`config.mk`:
```
export PLATFORM = ihp-sg13g2
export DESIGN_NAME = demux_scan_ctrl
export DESIGN_NICKNAME = d
export VERILOG_FILES = /design/src/rtl/demux_scan_pkg.sv /design/src/rtl/demux_next_ch.sv /design/src/rtl/demux_scan_ctrl.sv
export SDC_FILE = /design/constraint.sdc
export NUM_CORES = 1
export LEC_CHECK = 0
export ABC_AREA = 0
export BUFFER_PORTS_ARGS = -buffer_cell sg13g2_buf_2
export CORE_ASPECT_RATIO = 0.9
export CORE_MARGIN = 20
export CORE_UTILIZATION = 54
export CTS_BUF_LIST = sg13g2_buf_16
export CTS_CLUSTER_SIZE = 4
export DETAILED_ROUTE_END_ITERATION = 16
export GPL_TIMING_DRIVEN = 1
export PLACE_DENSITY = 0.78
export REMOVE_ABC_BUFFERS = 1
export SYNTH_ARGS = -nofsm -noshare
export SYNTH_HDL_FRONTEND = slang
export SYNTH_HIERARCHICAL = 1
export SYNTH_SLANG_ARGS = --single-unit
```
`constraint.sdc`:
```
create_clock -name clk -period 2 [get_ports clk]
set_clock_uncertainty 0.2 [all_clocks]
set_input_delay 0 -clock clk [delete_from_list [all_inputs] [get_ports clk]]
set_output_delay 0 -clock clk [all_outputs]
set_load 0.005 [all_outputs]
```
`src/rtl/demux_scan_pkg.sv`:
```
// Shared types and constants for the demux scan sequencer.
package demux_scan_pkg;

    localparam int NUM_CH = 8;
    localparam int SEL_W  = 3;

    typedef enum logic [1:0] {
        IDLE = 2'd0,
        SCAN = 2'd1,
        DONE = 2'd2
    } state_t;

endpackage

```
`src/rtl/demux_next_ch.sv`:
```
// Combinational channel finder: next higher enabled channel after cur,
// and the lowest enabled channel.
module demux_next_ch
    import demux_scan_pkg::*;
(
    input  logic [NUM_CH-1:0] mask,
    input  logic [SEL_W-1:0]  cur,
    output logic [SEL_W-1:0]  nxt,
    output logic              has_nxt,
    output logic [SEL_W-1:0]  first
);

    always_comb begin
        nxt     = '0;
        has_nxt = 1'b0;
        first   = '0;
        // Walk downward so the lowest qualifying bit is the last one written.
        for (int i = NUM_CH - 1; i >= 0; i--) begin
            if (mask[i]) begin
                first = SEL_W'(i);
                if (i > int'(cur)) begin
                    nxt     = SEL_W'(i);
                    has_nxt = 1'b1;
                end
            end
        end
    end

endmodule

```
`src/rtl/demux_scan_ctrl.sv`:
```
// Scan sequencer for the 1-to-8 demux: dwells on each enabled channel and routes din to it.
// Define DEMUX_SCAN_CONT_EN for continuous (wrap-around) scanning that ends only on stop.
module demux_scan_ctrl
    import demux_scan_pkg::*;
#(
    parameter int DW_W = 8
) (
    input  logic              clk,
    input  logic              rst,
    input  logic              start,
    input  logic              stop,
    input  logic [NUM_CH-1:0] ch_mask,
    input  logic [DW_W-1:0]   dwell,
    input  logic              din,
    output logic [SEL_W-1:0]  sel,
    output logic [NUM_CH-1:0] out,
    output logic              busy,
    output logic              done
);

    state_t              state;
    logic [NUM_CH-1:0]   mask_l;
    logic [DW_W-1:0]     dwell_l;
    logic [DW_W-1:0]     cnt;
    logic [NUM_CH-1:0]   mask_q;
    logic [SEL_W-1:0]    nxt;
    logic                has_nxt;
    logic [SEL_W-1:0]    first;

    // In IDLE the finder looks at the live mask to pick the starting channel;
    // during a scan it only ever sees the latched copy.
    assign mask_q = (state == SCAN) ? mask_l : ch_mask;

    demux_next_ch u_next (
        .mask    (mask_q),
        .cur     (sel),
        .nxt     (nxt),
        .has_nxt (has_nxt),
        .first   (first)
    );

    always_ff @(posedge clk) begin
        if (rst) begin
            state   <= IDLE;
            sel     <= '0;
            out     <= '0;
            busy    <= 1'b0;
            done    <= 1'b0;
            mask_l  <= '0;
            dwell_l <= '0;
            cnt     <= '0;
        end else begin
            case (state)
                IDLE: begin
                    done <= 1'b0;
                    busy <= 1'b0;
                    out  <= '0;
                    if (start && (ch_mask != '0)) begin
                        mask_l  <= ch_mask;
                        dwell_l <= (dwell == '0) ? DW_W'(1) : dwell;
                        sel     <= first;
                        cnt     <= '0;
                        out     <= NUM_CH'(din) << first;
                        busy    <= 1'b1;
                        state   <= SCAN;
                    end
                end
                SCAN: begin
                    if (stop) begin
                        out   <= '0;
                        busy  <= 1'b0;
                        done  <= 1'b1;
                        state <= DONE;
                    end else if (cnt == dwell_l - DW_W'(1)) begin
                        cnt <= '0;
                        if (has_nxt) begin
                            sel <= nxt;
                            out <= NUM_CH'(din) << nxt;
                        end else begin
`ifdef DEMUX_SCAN_CONT_EN
                            sel <= first;
                            out <= NUM_CH'(din) << first;
`else
                            out   <= '0;
                            busy  <= 1'b0;
                            done  <= 1'b1;
                            state <= DONE;
`endif
                        end
                    end else begin
                        cnt <= cnt + DW_W'(1);
                        out <= NUM_CH'(din) << sel;
                    end
                end
                DONE: begin
                    done  <= 1'b0;
                    state <= IDLE;
                end
                default: state <= IDLE;
            endcase
        end
    end

endmodule
```
==> reports/summary.txt, run 1 <==
CTS H-tree depth = 3
Critical path type = reg2reg
RePlAce Congestion = 0.531
Placement Setup Slack = -68.6 ps
Share of the synthesized area in the top cell type = 0.364
CP Max Fanout = 8
Number of global-route vias before repair = 3042
Hold EP = out[3]
Area leader, netlist = dfrbpq_1
WL/cell = 23.7 um
R2R Path Start = state[1]
Metal4 WL = 570 um
CTS tree = done
Worst-path cell chain = nand2b_2 > buf_8 > mux2_2 > nor2b_2 > o21ai_1 > nand3_1 > or2_1 > buf_1 > nor2_1 > a21oi_1 > nor4_2
Synthesized cell area = 5250 um2
HP Class = in2reg
Placed cell area = 5840 um2
Largest net degree at the start of global routing = 9
NumNets Final = 531
Detailed Place HPWL = 8250 um
Hold Crit Start = din
Initial antenna violation count = 0
Die Wd = 144 um
Hold Crit Depth = 6
Drt total wl = 12000 um
Commonest non-fill, non-tap cells in the layout = nand2_1 (47), buf_1 (45), a21oi_1 (42)
Tapcell Cnt = 0
Worst Reg-to-Reg Cells = 11
Finished Cell Area = 6950 um2
Slew of the pin with the lowest slew margin = 468 ps
CTS clk-pin slew, worst paths = 20 ps
Max-Slew Margin vs Limit = 0.813
Clock latency on the worst-skew pair = 160 ps
Critical Path Start Type = flip-flop
Die footprint = 19200 um2
Crit end category = flip-flop
Die Y = 134 um
Power Dens Cells = 351 nW/um2
Syn. warnings = 4
Top layer used by detailed routing = Metal4
Worst r2r dst = done
Metal3 WL = 4940 um
GR Overflow Total = 0
Mapped Cells = 373
Avg Inst Size Synth = 14.1 um2
Worst Setup Slack, final = -13.0 ps
Critical Path Max Stage Delay = 200 ps
Fraction of layout cells with a size suffix above 1 = 0.173
Crit path max-delay family = simple AND/OR/NAND/NOR gates
First-pass GRT wire length = 18400 um
Longest Clk Path Bufs = 2
Clock sink count = 39
Gr usage total = 0.0826
Core Footprint = 9410 um2
Initial Util = 0.558
Max-Cap Viols = 0
Routed Antenna Nets = 0
RSZ-0062 raised after global routing = true
Layout area overhead = 32.3%
Status = finished with violations
Number of fill cells = 438
Simple logic cell fraction of the synthesized area = 0.313
#FFs+latches synth = 39
Worst path bufs/invs = 2
Max-fanout violation count = 0
Total CTS buffers = 9
Top achievable clock speed = 497 MHz
Leading cell type in the layout, fill and taps excluded = nand2_1
Clock Root Buffer = buf_16
Post-synthesis xor/xnor area fraction = 0.0359
Starting DRT DRC Count = 247
Vias per cell = 6.17
Sequential fraction of the synthesis area = 0.364
Worst Path Required = 1810 ps
Min Tclk post-route = 2010 ps
# diodes = 0
DRC = 0
Post-synthesis mux area share = 0.0522
Initial DRT Pass Iterations = 4
Vias = 3138
WL Metal2 = 6530 um
Compound-gate portion of the synthesized area = 0.158
Synth area leaders = dfrbpq_1 (36%), a21oi_1 (7.9%), nand2_1 (6.6%)
Period utilisation layout = 1.01
Leakage = 197 nW
Reg2Reg Setup Slack = -10 ps
Worst vdd ir = 5.73 mV
Final slew viol count = 0
Final Setup Violations = 1
Port Buffer Count = 33
Largest family of logic cells by synthesized area = simple AND/OR/NAND/NOR gates
Final hold violations = 0
Violated checks = setup timing
I/O Pins = 34
Distinct cells, synth = 36
Critical path's slowest cell = mux2_2
Arr. time, crit path = 1820 ps
# rows = 24
## metrics by stage
stage	hold slack [ps]	util	power, mW	cells	TNS (ps)
3_3_place_gp	-21.3	0.621	1.43	459	0
4_1_cts	90.0	0.710	2.40	496	0
5_1_grt	114	0.739	2.51	509	-1090
3_5_place_dp	-18.1	0.621	1.44	459	-68.6
2_1_floorplan	-147	-	1.33	390	-1690
6_report	95.2	0.739	2.44	509	-13.0
## layout make-up
class                      count  area, um2  area share
clock inverter                 1       5.44    0.000783
clock buffer                   9        408      0.0587
inverter                      24        132      0.0191
multi-input combinational    288       3110       0.447
sequential                    39       1910       0.275
timing repair buffer         109       1100       0.159
tie                           39        283      0.0407
## cell usage after synthesis, drive strengths merged
master  number
nand2       49
a21oi       46
dfrbpq      39
inv         24
buf         21
nor2        21
nand3       20
nor3        20
nor4        18
o21ai       18
mux2        15
a221oi      12
nor2b       12
nand2b      10
xnor2        8
nand4        7
a21o         6
and2         5
or2          5
xor2         5
and4         3
or4          3
and3         2
or3          2
nand3b       1
tiehi        1
## sequential cells by signal, summed over array words and instances (netlist names)
name,cells
dwell_l,8
sel,3
done,1
mask_l,8
out,8
state,2
cnt,8
busy,1
## power breakdown
group	internal (mW)	switching (mW)	total [mW]
logic	0.176	0.214	0.389
clock network	0.654	0.269	0.923
registers	1.10	0.0239	1.13
## worst max-delay path by stage
stage                         from  endpoint  slack [ps]  cells after the start
after floorplan           state[1]    out[1]        -290                     12
after global placement    state[1]    out[3]          60                     11
after detailed placement  state[1]    out[3]         -70                     11
after CTS                 state[1]    out[7]           2                     15
after global routing      state[1]      done        -140                     11
final                     state[1]      done         -10                     11
## layer usage
metal,vias up,GRT usage
Metal1,1584,-
Metal2,1431,0.213
Metal3,123,0.124
Metal4,0,0.00313
Metal5,-,0
## kinds of logic after synthesis
family                 count (synthesis)
XOR/XNOR                              13
other                                  1
AO/OA/AOI/OAI                         82
buffers and inverters                 45
flip-flops                            39
multiplexers                          15
AND/OR/NAND/NOR                      178
## what timing repair did
action                                  CTS  global route
endpoints found under the setup margin    3            20
pin swaps                                 3            14
resized for setup                         2            31
hold buffers                             25             0
setup buffers                             2            13
endpoints found under the hold margin    18             0
## worst min-delay path: stages
cell      delay [ps]
buf_2             60
inv_1             50
or3_1            110
nor4_2            60
nand4_1           60
a221oi_1          70
Power figures use the tool's default switching activity.
==> inputs of run 2 (changes only) <==
- ABC_AREA: 0 -> 1
- CORE_UTILIZATION: 54 -> 53
==> reports/summary.txt, run 2 <==
Status = complete, no violations (was finished with violations)
Crit-path most repeated cell = a21oi_1
Core Footprint = 8220 um2 (was 9410 um2)
Crit end category = flip-flop (unchanged)
Fraction of layout cells with a size suffix above 1 = 0.143 (was 0.173)
Max-Slew Margin vs Limit = 0.914 (was 0.813)
Synth area leaders = dfrbpq_1 (41%), nand2_1 (11%), a21oi_1 (9.7%) (was dfrbpq_1 (36%), a21oi_1 (7.9%), nand2_1 (6.6%))
Top achievable clock speed = 527 MHz (was 497 MHz)
Layout area overhead = 33.0% (was 32.3%)
Commonest cells in the netlist = nand2_1 (71), a21oi_1 (50), inv_1 (44), dfrbpq_1 (39), o21ai_1 (39) (was nand2_1 (48), a21oi_1 (46), dfrbpq_1 (39), inv_1 (24), nor2_1 (21))
CTS H-tree depth = 3 (unchanged)
Synthesized cell area = 4680 um2 (was 5250 um2)
RSZ-0062 raised after global routing = true (unchanged)
Worst Path Required = 1840 ps (was 1810 ps)
Critical Path Max Stage Delay = 210 ps (was 200 ps)
Most frequent cell after synthesis = nand2_1 (unchanged)
Die Y = 129 um (was 134 um)
Detailed Place HPWL = 7250 um (was 8250 um)
CP Max Fanout = 8 (unchanged)
First-pass GRT wire length = 15100 um (was 18400 um)
# rows = 22 (was 24)
Critical path's slowest cell = nor3_1 (was mux2_2)
Leading cell type in the layout, fill and taps excluded = nand2_1 (unchanged)
Hold Crit Depth = 5 (was 6)
Gr usage total = 0.0743 (was 0.0826)
Total power = 2.43 mW (was 2.44 mW)
Max-fanout violation count = 0 (unchanged)
GR Overflow Total = 0 (unchanged)
CTS tree = done (unchanged)
Final hold violations = 0 (unchanged)
Leakage = 163 nW (was 197 nW)
Number of global-route vias before repair = 2640 (was 3042)
Slew of the pin with the lowest slew margin = 215 ps (was 468 ps)
Vias = 2781 (was 3138)
Final Setup Violations = 0 (was 1)
I/O Pins = 34 (unchanged)
Syn. warnings = 4 (unchanged)
Clock sink count = 39 (unchanged)
Die footprint = 18000 um2 (was 19200 um2)
Routed Antenna Nets = 0 (unchanged)
Avg Inst Size Synth = 12.7 um2 (was 14.1 um2)
Worst r2r dst = out[7] (was done)
Critical path type = reg2reg (unchanged)
Critical Path Start Type = flip-flop (unchanged)
Final slew viol count = 0 (unchanged)
Sequential fraction of the synthesis area = 0.408 (was 0.364)
Worst-path cell chain = inv_1 > nor2_2 > buf_2 > nand2_1 > o21ai_1 > inv_1 > o21ai_1 > a21oi_1 > or2_1 > a21oi_1 > inv_1 > nor3_1 > a21oi_1 > a21oi_1 (was nand2b_2 > buf_8 > mux2_2 > nor2b_2 > o21ai_1 > nand3_1 > or2_1 > buf_1 > nor2_1 > a21oi_1 > nor4_2)
Distinct cells, synth = 29 (was 36)
CTS clk-pin slew, worst paths = 20 ps (about the same)
WL/cell = 19.8 um (was 23.7 um)
Vias per cell = 5.60 (was 6.17)
#FFs+latches synth = 39 (unchanged)
DRC = 0 (unchanged)
Power Dens Cells = 390 nW/um2 (was 351 nW/um2)
Arr. time, crit path = 1740 ps (was 1820 ps)
Initial antenna violation count = 0 (unchanged)
HP Class = in2reg (unchanged)
Port Buffer Count = 33 (unchanged)
Total CTS buffers = 9 (unchanged)
Tapcell Cnt = 0 (unchanged)
Longest Clk Path Bufs = 2 (unchanged)
RePlAce Congestion = 0.518 (was 0.531)
Placed cell area = 5300 um2 (was 5840 um2)
# diodes = 0 (unchanged)
Share of the synthesized area in the top cell type = 0.408 (was 0.364)
Mapped Cells = 368 (was 373)
Initial DRT Pass Iterations = 4 (unchanged)
Area leader, netlist = dfrbpq_1 (unchanged)
Worst vdd ir = 5.03 mV (was 5.73 mV)
Finished Cell Area = 6220 um2 (was 6950 um2)
Clock Root Buffer = buf_16 (unchanged)
Die Wd = 139 um (was 144 um)
Ys flop type = dfrbpq_1 (unchanged)
NumNets Final = 519 (was 531)
R2R Path Start = state[0] (was state[1])
Drt total wl = 9870 um (was 12000 um)
Min Tclk post-route = 1900 ps (was 2010 ps)
Commonest non-fill, non-tap cells in the layout = nand2_1 (71), a21oi_1 (47), inv_1 (45) (was nand2_1 (47), buf_1 (45), a21oi_1 (42))
Reg2Reg Setup Slack = 100 ps (was -10 ps)
Hold EP = out[0] (was out[3])
Initial Util = 0.569 (was 0.558)
Clock latency on the worst-skew pair = 160 ps (about the same)
Max-Cap Viols = 0 (unchanged)
Period utilisation layout = 0.949 (was 1.01)
Worst Reg-to-Reg Cells = 14 (was 11)
Hold Crit Start = din (unchanged)
Starting DRT DRC Count = 136 (was 247)
Largest net degree at the start of global routing = 9 (unchanged)
run 2: cells by family (layout without fill, tap and decap cells):
logic type | after synthesis | count (layout) | share of synthesized area
XOR/XNOR | 5 | 5 | 0.0155
buffers and inverters | 58 | 149 | 0.0768
flip-flops | 39 | 39 | 0.408
AND/OR/NAND/NOR | 172 | 172 | 0.314
AO/OA/AOI/OAI | 93 | 93 | 0.184
other | 1 | 39 | 0.00155
run 2: layer usage:
layer   track usage  vias up  wire (um)
Metal1            -     1478          -
Metal2        0.188     1226       5040
Metal3        0.118       77       4400
Metal4      0.00189        0        421
Metal5            0        -          0
run 2: final cells by class:
class,instances,area [um2]
repair buffers,93,931
inverters,46,254
fillers,387,2000
clock inverters,1,5.44
tie cells,39,283
multi-input cells,270,2430
flip-flops and latches,39,1910
clock buffers,9,408
run 2: through the flow:
stage	setup slack (ps)	setup TNS (ps)	std cells	hold WS, ps	util
floorplan	129	0	394	-147	-
global placement	88.7	0	448	-8.33	0.645
detailed placement	12.8	0	448	-0.486	0.645
CTS	2.54	0	479	27.3	0.737
global route	-34.3	-191	497	64.3	0.757
finish	102	0	497	44.9	0.757
run 2: worst max-delay path by stage:
stage | slack (ps) | to | from
finish | 100 | out[7] | state[0]
detailed placement | 10 | out[4] | state[0]
global route | -30 | out[5] | state[0]
CTS | 3 | out[4] | state[0]
floorplan | 130 | out[3] | state[1]
global placement | 90 | out[0] | state[0]
run 2: power breakdown:
| part | switching [mW] | internal, mW |
|---|---|---|
| sequential | 0.0236 | 1.12 |
| combinational | 0.228 | 0.149 |
| clock | 0.254 | 0.654 |
| total | 0.506 | 1.92 |
run 2: critical path: cells and delay by family, from the launching register on:
family / cells / cell delay, ps
compound gates: 6 / 540
buf+inv: 4 / 370
flops: 1 / 170
simple gates: 4 / 490
run 2: what timing repair did:
| item | CTS | global route |
|---|---|---|
| endpoints found under the hold margin | 31 | 0 |
| setup buffers | 0 | 18 |
| endpoints found under the setup margin | 0 | 11 |
| gates resized for setup | 0 | 6 |
| hold buffers | 21 | 0 |
==> inputs of run 3 (changes only) <==
- ABC_AREA: 1 -> unset
- CORE_UTILIZATION: 53 -> 55
- PLACE_DENSITY: 0.78 -> 0.76
- REMOVE_ABC_BUFFERS: 1 -> unset
- clock period: 2 -> 2.42 ns (I/O delays scaled with it)
==> reports/summary.txt, run 3 (synthesis gave the netlist of run 1 again) <==
R2R Path Start = state[0] (unchanged)
Worst Setup Slack, final = 210 ps (was 102 ps)
Worst r2r dst = out[3] (was out[7])
Max-fanout violation count = 0 (unchanged)
# rows = 23 (was 22)
Worst Path Required = 2240 ps (was 1840 ps)
Initial Util = 0.588 (was 0.569)
CTS clk-pin slew, worst paths = 20 ps (about the same)
Post CTS Setup Buffer Count = 0 (unchanged)
Period utilisation layout = 0.913 (was 0.949)
First-pass GRT wire length = 17400 um (was 15100 um)
Clock Root Buffer = buf_16 (unchanged)
Hold Crit Start = din (unchanged)
Crit path max-delay family = simple AND/OR/NAND/NOR gates (was compound AO/OA/AOI/OAI gates)
Sw Pwr = 388 uW (was 506 uW)
Placement Setup Slack = 213 ps (was 12.8 ps)
RSZ-0062 raised after global routing = false (was true)
Starting DRT DRC Count = 281 (was 136)
Internal power = 1.57 mW (was 1.92 mW)
Total CTS buffers = 9 (unchanged)
Worst-path cell chain = nand2b_1 > buf_1 > mux2_1 > nor2b_1 > o21ai_1 > a21oi_1 > or2_1 > inv_1 > nor4_2 > nand4_1 > a221oi_1 (was inv_1 > nor2_2 > buf_2 > nand2_1 > o21ai_1 > inv_1 > o21ai_1 > a21oi_1 > or2_1 > a21oi_1 > inv_1 > nor3_1 > a21oi_1 > a21oi_1)
# diodes = 0 (unchanged)
Arr. time, crit path = 2030 ps (was 1740 ps)
Die footprint = 19000 um2 (was 18000 um2)
Metal2 Use GR = 0.197 (was 0.188)
Drt total wl = 10500 um (was 9870 um)
CTS H-tree depth = 3 (unchanged)
Die Y = 133 um (was 129 um)
Initial DRT Pass Iterations = 4 (unchanged)
GR Metal3 Demand/Resource = 0.125 (was 0.118)
Leading cell type in the layout, fill and taps excluded = nand2_1 (unchanged)
Status = complete, no violations (unchanged)
WL/cell = 21.8 um (was 19.8 um)
Longest Clk Path Bufs = 2 (unchanged)
Number of global-route vias before repair = 2909 (was 2640)
Largest net degree at the start of global routing = 9 (unchanged)
Detailed Place HPWL = 8030 um (was 7250 um)
Critical path's slowest cell = mux2_1 (was nor3_1)
Top achievable clock speed = 452 MHz (was 527 MHz)
Crit end category = flip-flop (unchanged)
Sequential power share = 0.474 (was 0.471)
GR Overflow Total = 0 (unchanged)
CP Max Fanout = 8 (unchanged)
Placed cell area = 5770 um2 (was 5300 um2)
Logic gate share of total power = 0.141 (was 0.155)
Worst vdd ir = 12.3 mV (was 5.03 mV)
Vias per cell = 6.16 (was 5.60)
Clock power frac = 0.385 (was 0.374)
Commonest non-fill, non-tap cells in the layout = nand2_1 (48), a21oi_1 (45), dfrbpq_1 (39), tiehi (39), buf_2 (33) (was nand2_1 (71), a21oi_1 (47), inv_1 (45))
Slew of the pin with the lowest slew margin = 357 ps (was 215 ps)
Port Buffer Count = 33 (unchanged)
RePlAce Congestion = 0.527 (was 0.518)
Vias = 2963 (was 2781)
Clock latency on the worst-skew pair = 160 ps (about the same)
Gr usage total = 0.0788 (was 0.0743)
Final Setup Violations = 0 (unchanged)
Core Footprint = 8930 um2 (was 8220 um2)
Leakage = 188 nW (was 163 nW)
Critical path type = reg2reg (unchanged)
Tapcell Cnt = 0 (unchanged)
Max-Cap Viols = 0 (unchanged)
Switch share = 0.198 (was 0.208)
HP Class = in2reg (unchanged)
Number of fill cells = 427 (was 387)
Setup tns final = 0 ps (unchanged)
Final hold violations = 0 (unchanged)
Layout area overhead = 23.9% (was 33.0%)
Hold Crit Depth = 6 (was 5)
Initial antenna violation count = 0 (unchanged)
Final slew viol count = 0 (unchanged)
Clock sink count = 39 (unchanged)
Routed Antenna Nets = 0 (unchanged)
Multi-input gate area = 2950 um2 (was 2430 um2)
Total power = 1.96 mW (was 2.43 mW)
Reg area = 1910 um2 (unchanged)
Post-route core utilization = 0.729 (was 0.757)
Gr busiest metal = Metal2 (unchanged)
NumNets Final = 503 (was 519)
Fraction of layout cells with a size suffix above 1 = 0.114 (was 0.143)
Hold EP = out[5] (was out[0])
Finished Cell Area = 6510 um2 (was 6220 um2)
CTS tree = done (unchanged)
Max-Slew Margin vs Limit = 0.858 (was 0.914)
Worst path bufs/invs = 2 (was 4)
I/O Pins = 34 (unchanged)
Die Wd = 143 um (was 139 um)
Power Dens Cells = 301 nW/um2 (was 390 nW/um2)
Min Tclk post-route = 2210 ps (was 1900 ps)
Reg2Reg Setup Slack = 210 ps (was 100 ps)
DRC = 0 (unchanged)
Critical Path Max Stage Delay = 240 ps (was 210 ps)
Worst Reg-to-Reg Cells = 11 (was 14)
Critical Path Start Type = flip-flop (unchanged)
GRT Metal4 Usage = 0 (was 0.00189)
[run 3: changes by cell type in the layout (fill, tap and decap cells not counted), moves of 7 or more]
cell      before  now
nand2_1       71   48
o21ai_1       39   18
nand3_1       32   20
a221oi_1       2   12
buf_1         36   29
nor4_1         4   15
nand2_2        8    1
mux2_1         0   14
inv_1         45   25
nor2b_1        2   12
[run 3: worst max-delay path by stage]
| stage | slack, ps | cells past startpoint | from | to |
|---|---|---|---|---|
| global route | 30 | 13 | state[0] | out[7] |
| CTS | 180 | 13 | state[0] | out[1] |
| detailed placement | 210 | 13 | state[0] | out[1] |
| floorplan | 310 | 13 | state[1] | out[1] |
| global placement | 290 | 13 | state[0] | out[1] |
| finish | 210 | 11 | state[0] | out[3] |
[run 3: what timing repair did]
| action | 4_1_cts | 5_1_grt |
|---|---|---|
| endpoints found under the hold margin | 28 | 0 |
| endpoints found under the setup margin | 0 | 3 |
| gates resized for setup | 0 | 2 |
| hold buffers | 19 | 0 |
[run 3: area by class of cell]
cell class / count / share of cell area
Clock inverter: 1 / 0.000837
Timing Repair Buffer: 81 / 0.126
Clock buffer: 9 / 0.0627
Sequential cell: 39 / 0.294
Inverter: 24 / 0.0201
Multi-Input combinational cell: 288 / 0.453
Tie cell: 39 / 0.0435
[run 3: power groups by stage]
stage               clock [mW]  sequential (mW)  combinational [mW]
detailed placement           0            0.934               0.248
CTS                      0.764            0.928               0.268
global route             0.789            0.931               0.303
global placement             0            0.933               0.242
finish                   0.755            0.928               0.275
floorplan                    0            0.932               0.189
[run 3: per-layer routing]
layer	wire, um	vias up
Metal1	-	1531
Metal2	5290	1331
Metal3	4740	101
Metal4	466	0
Metal5	0	-
[run 3: stage by stage]
| stage | instances | hold slack [ps] |
|---|---|---|
| after floorplan | 411 | -103 |
| after global placement | 452 | -41.5 |
| after detailed placement | 452 | -45.2 |
| after CTS | 481 | 74.3 |
| after global routing | 481 | 116 |
| final | 481 | 81.4 |
[run 3: worst min-delay path: stages]
cell and delay, ps:
buf_2 70, inv_1 50, nor3_2 50, and4_2 120, nand3_1 50, a221oi_1 60
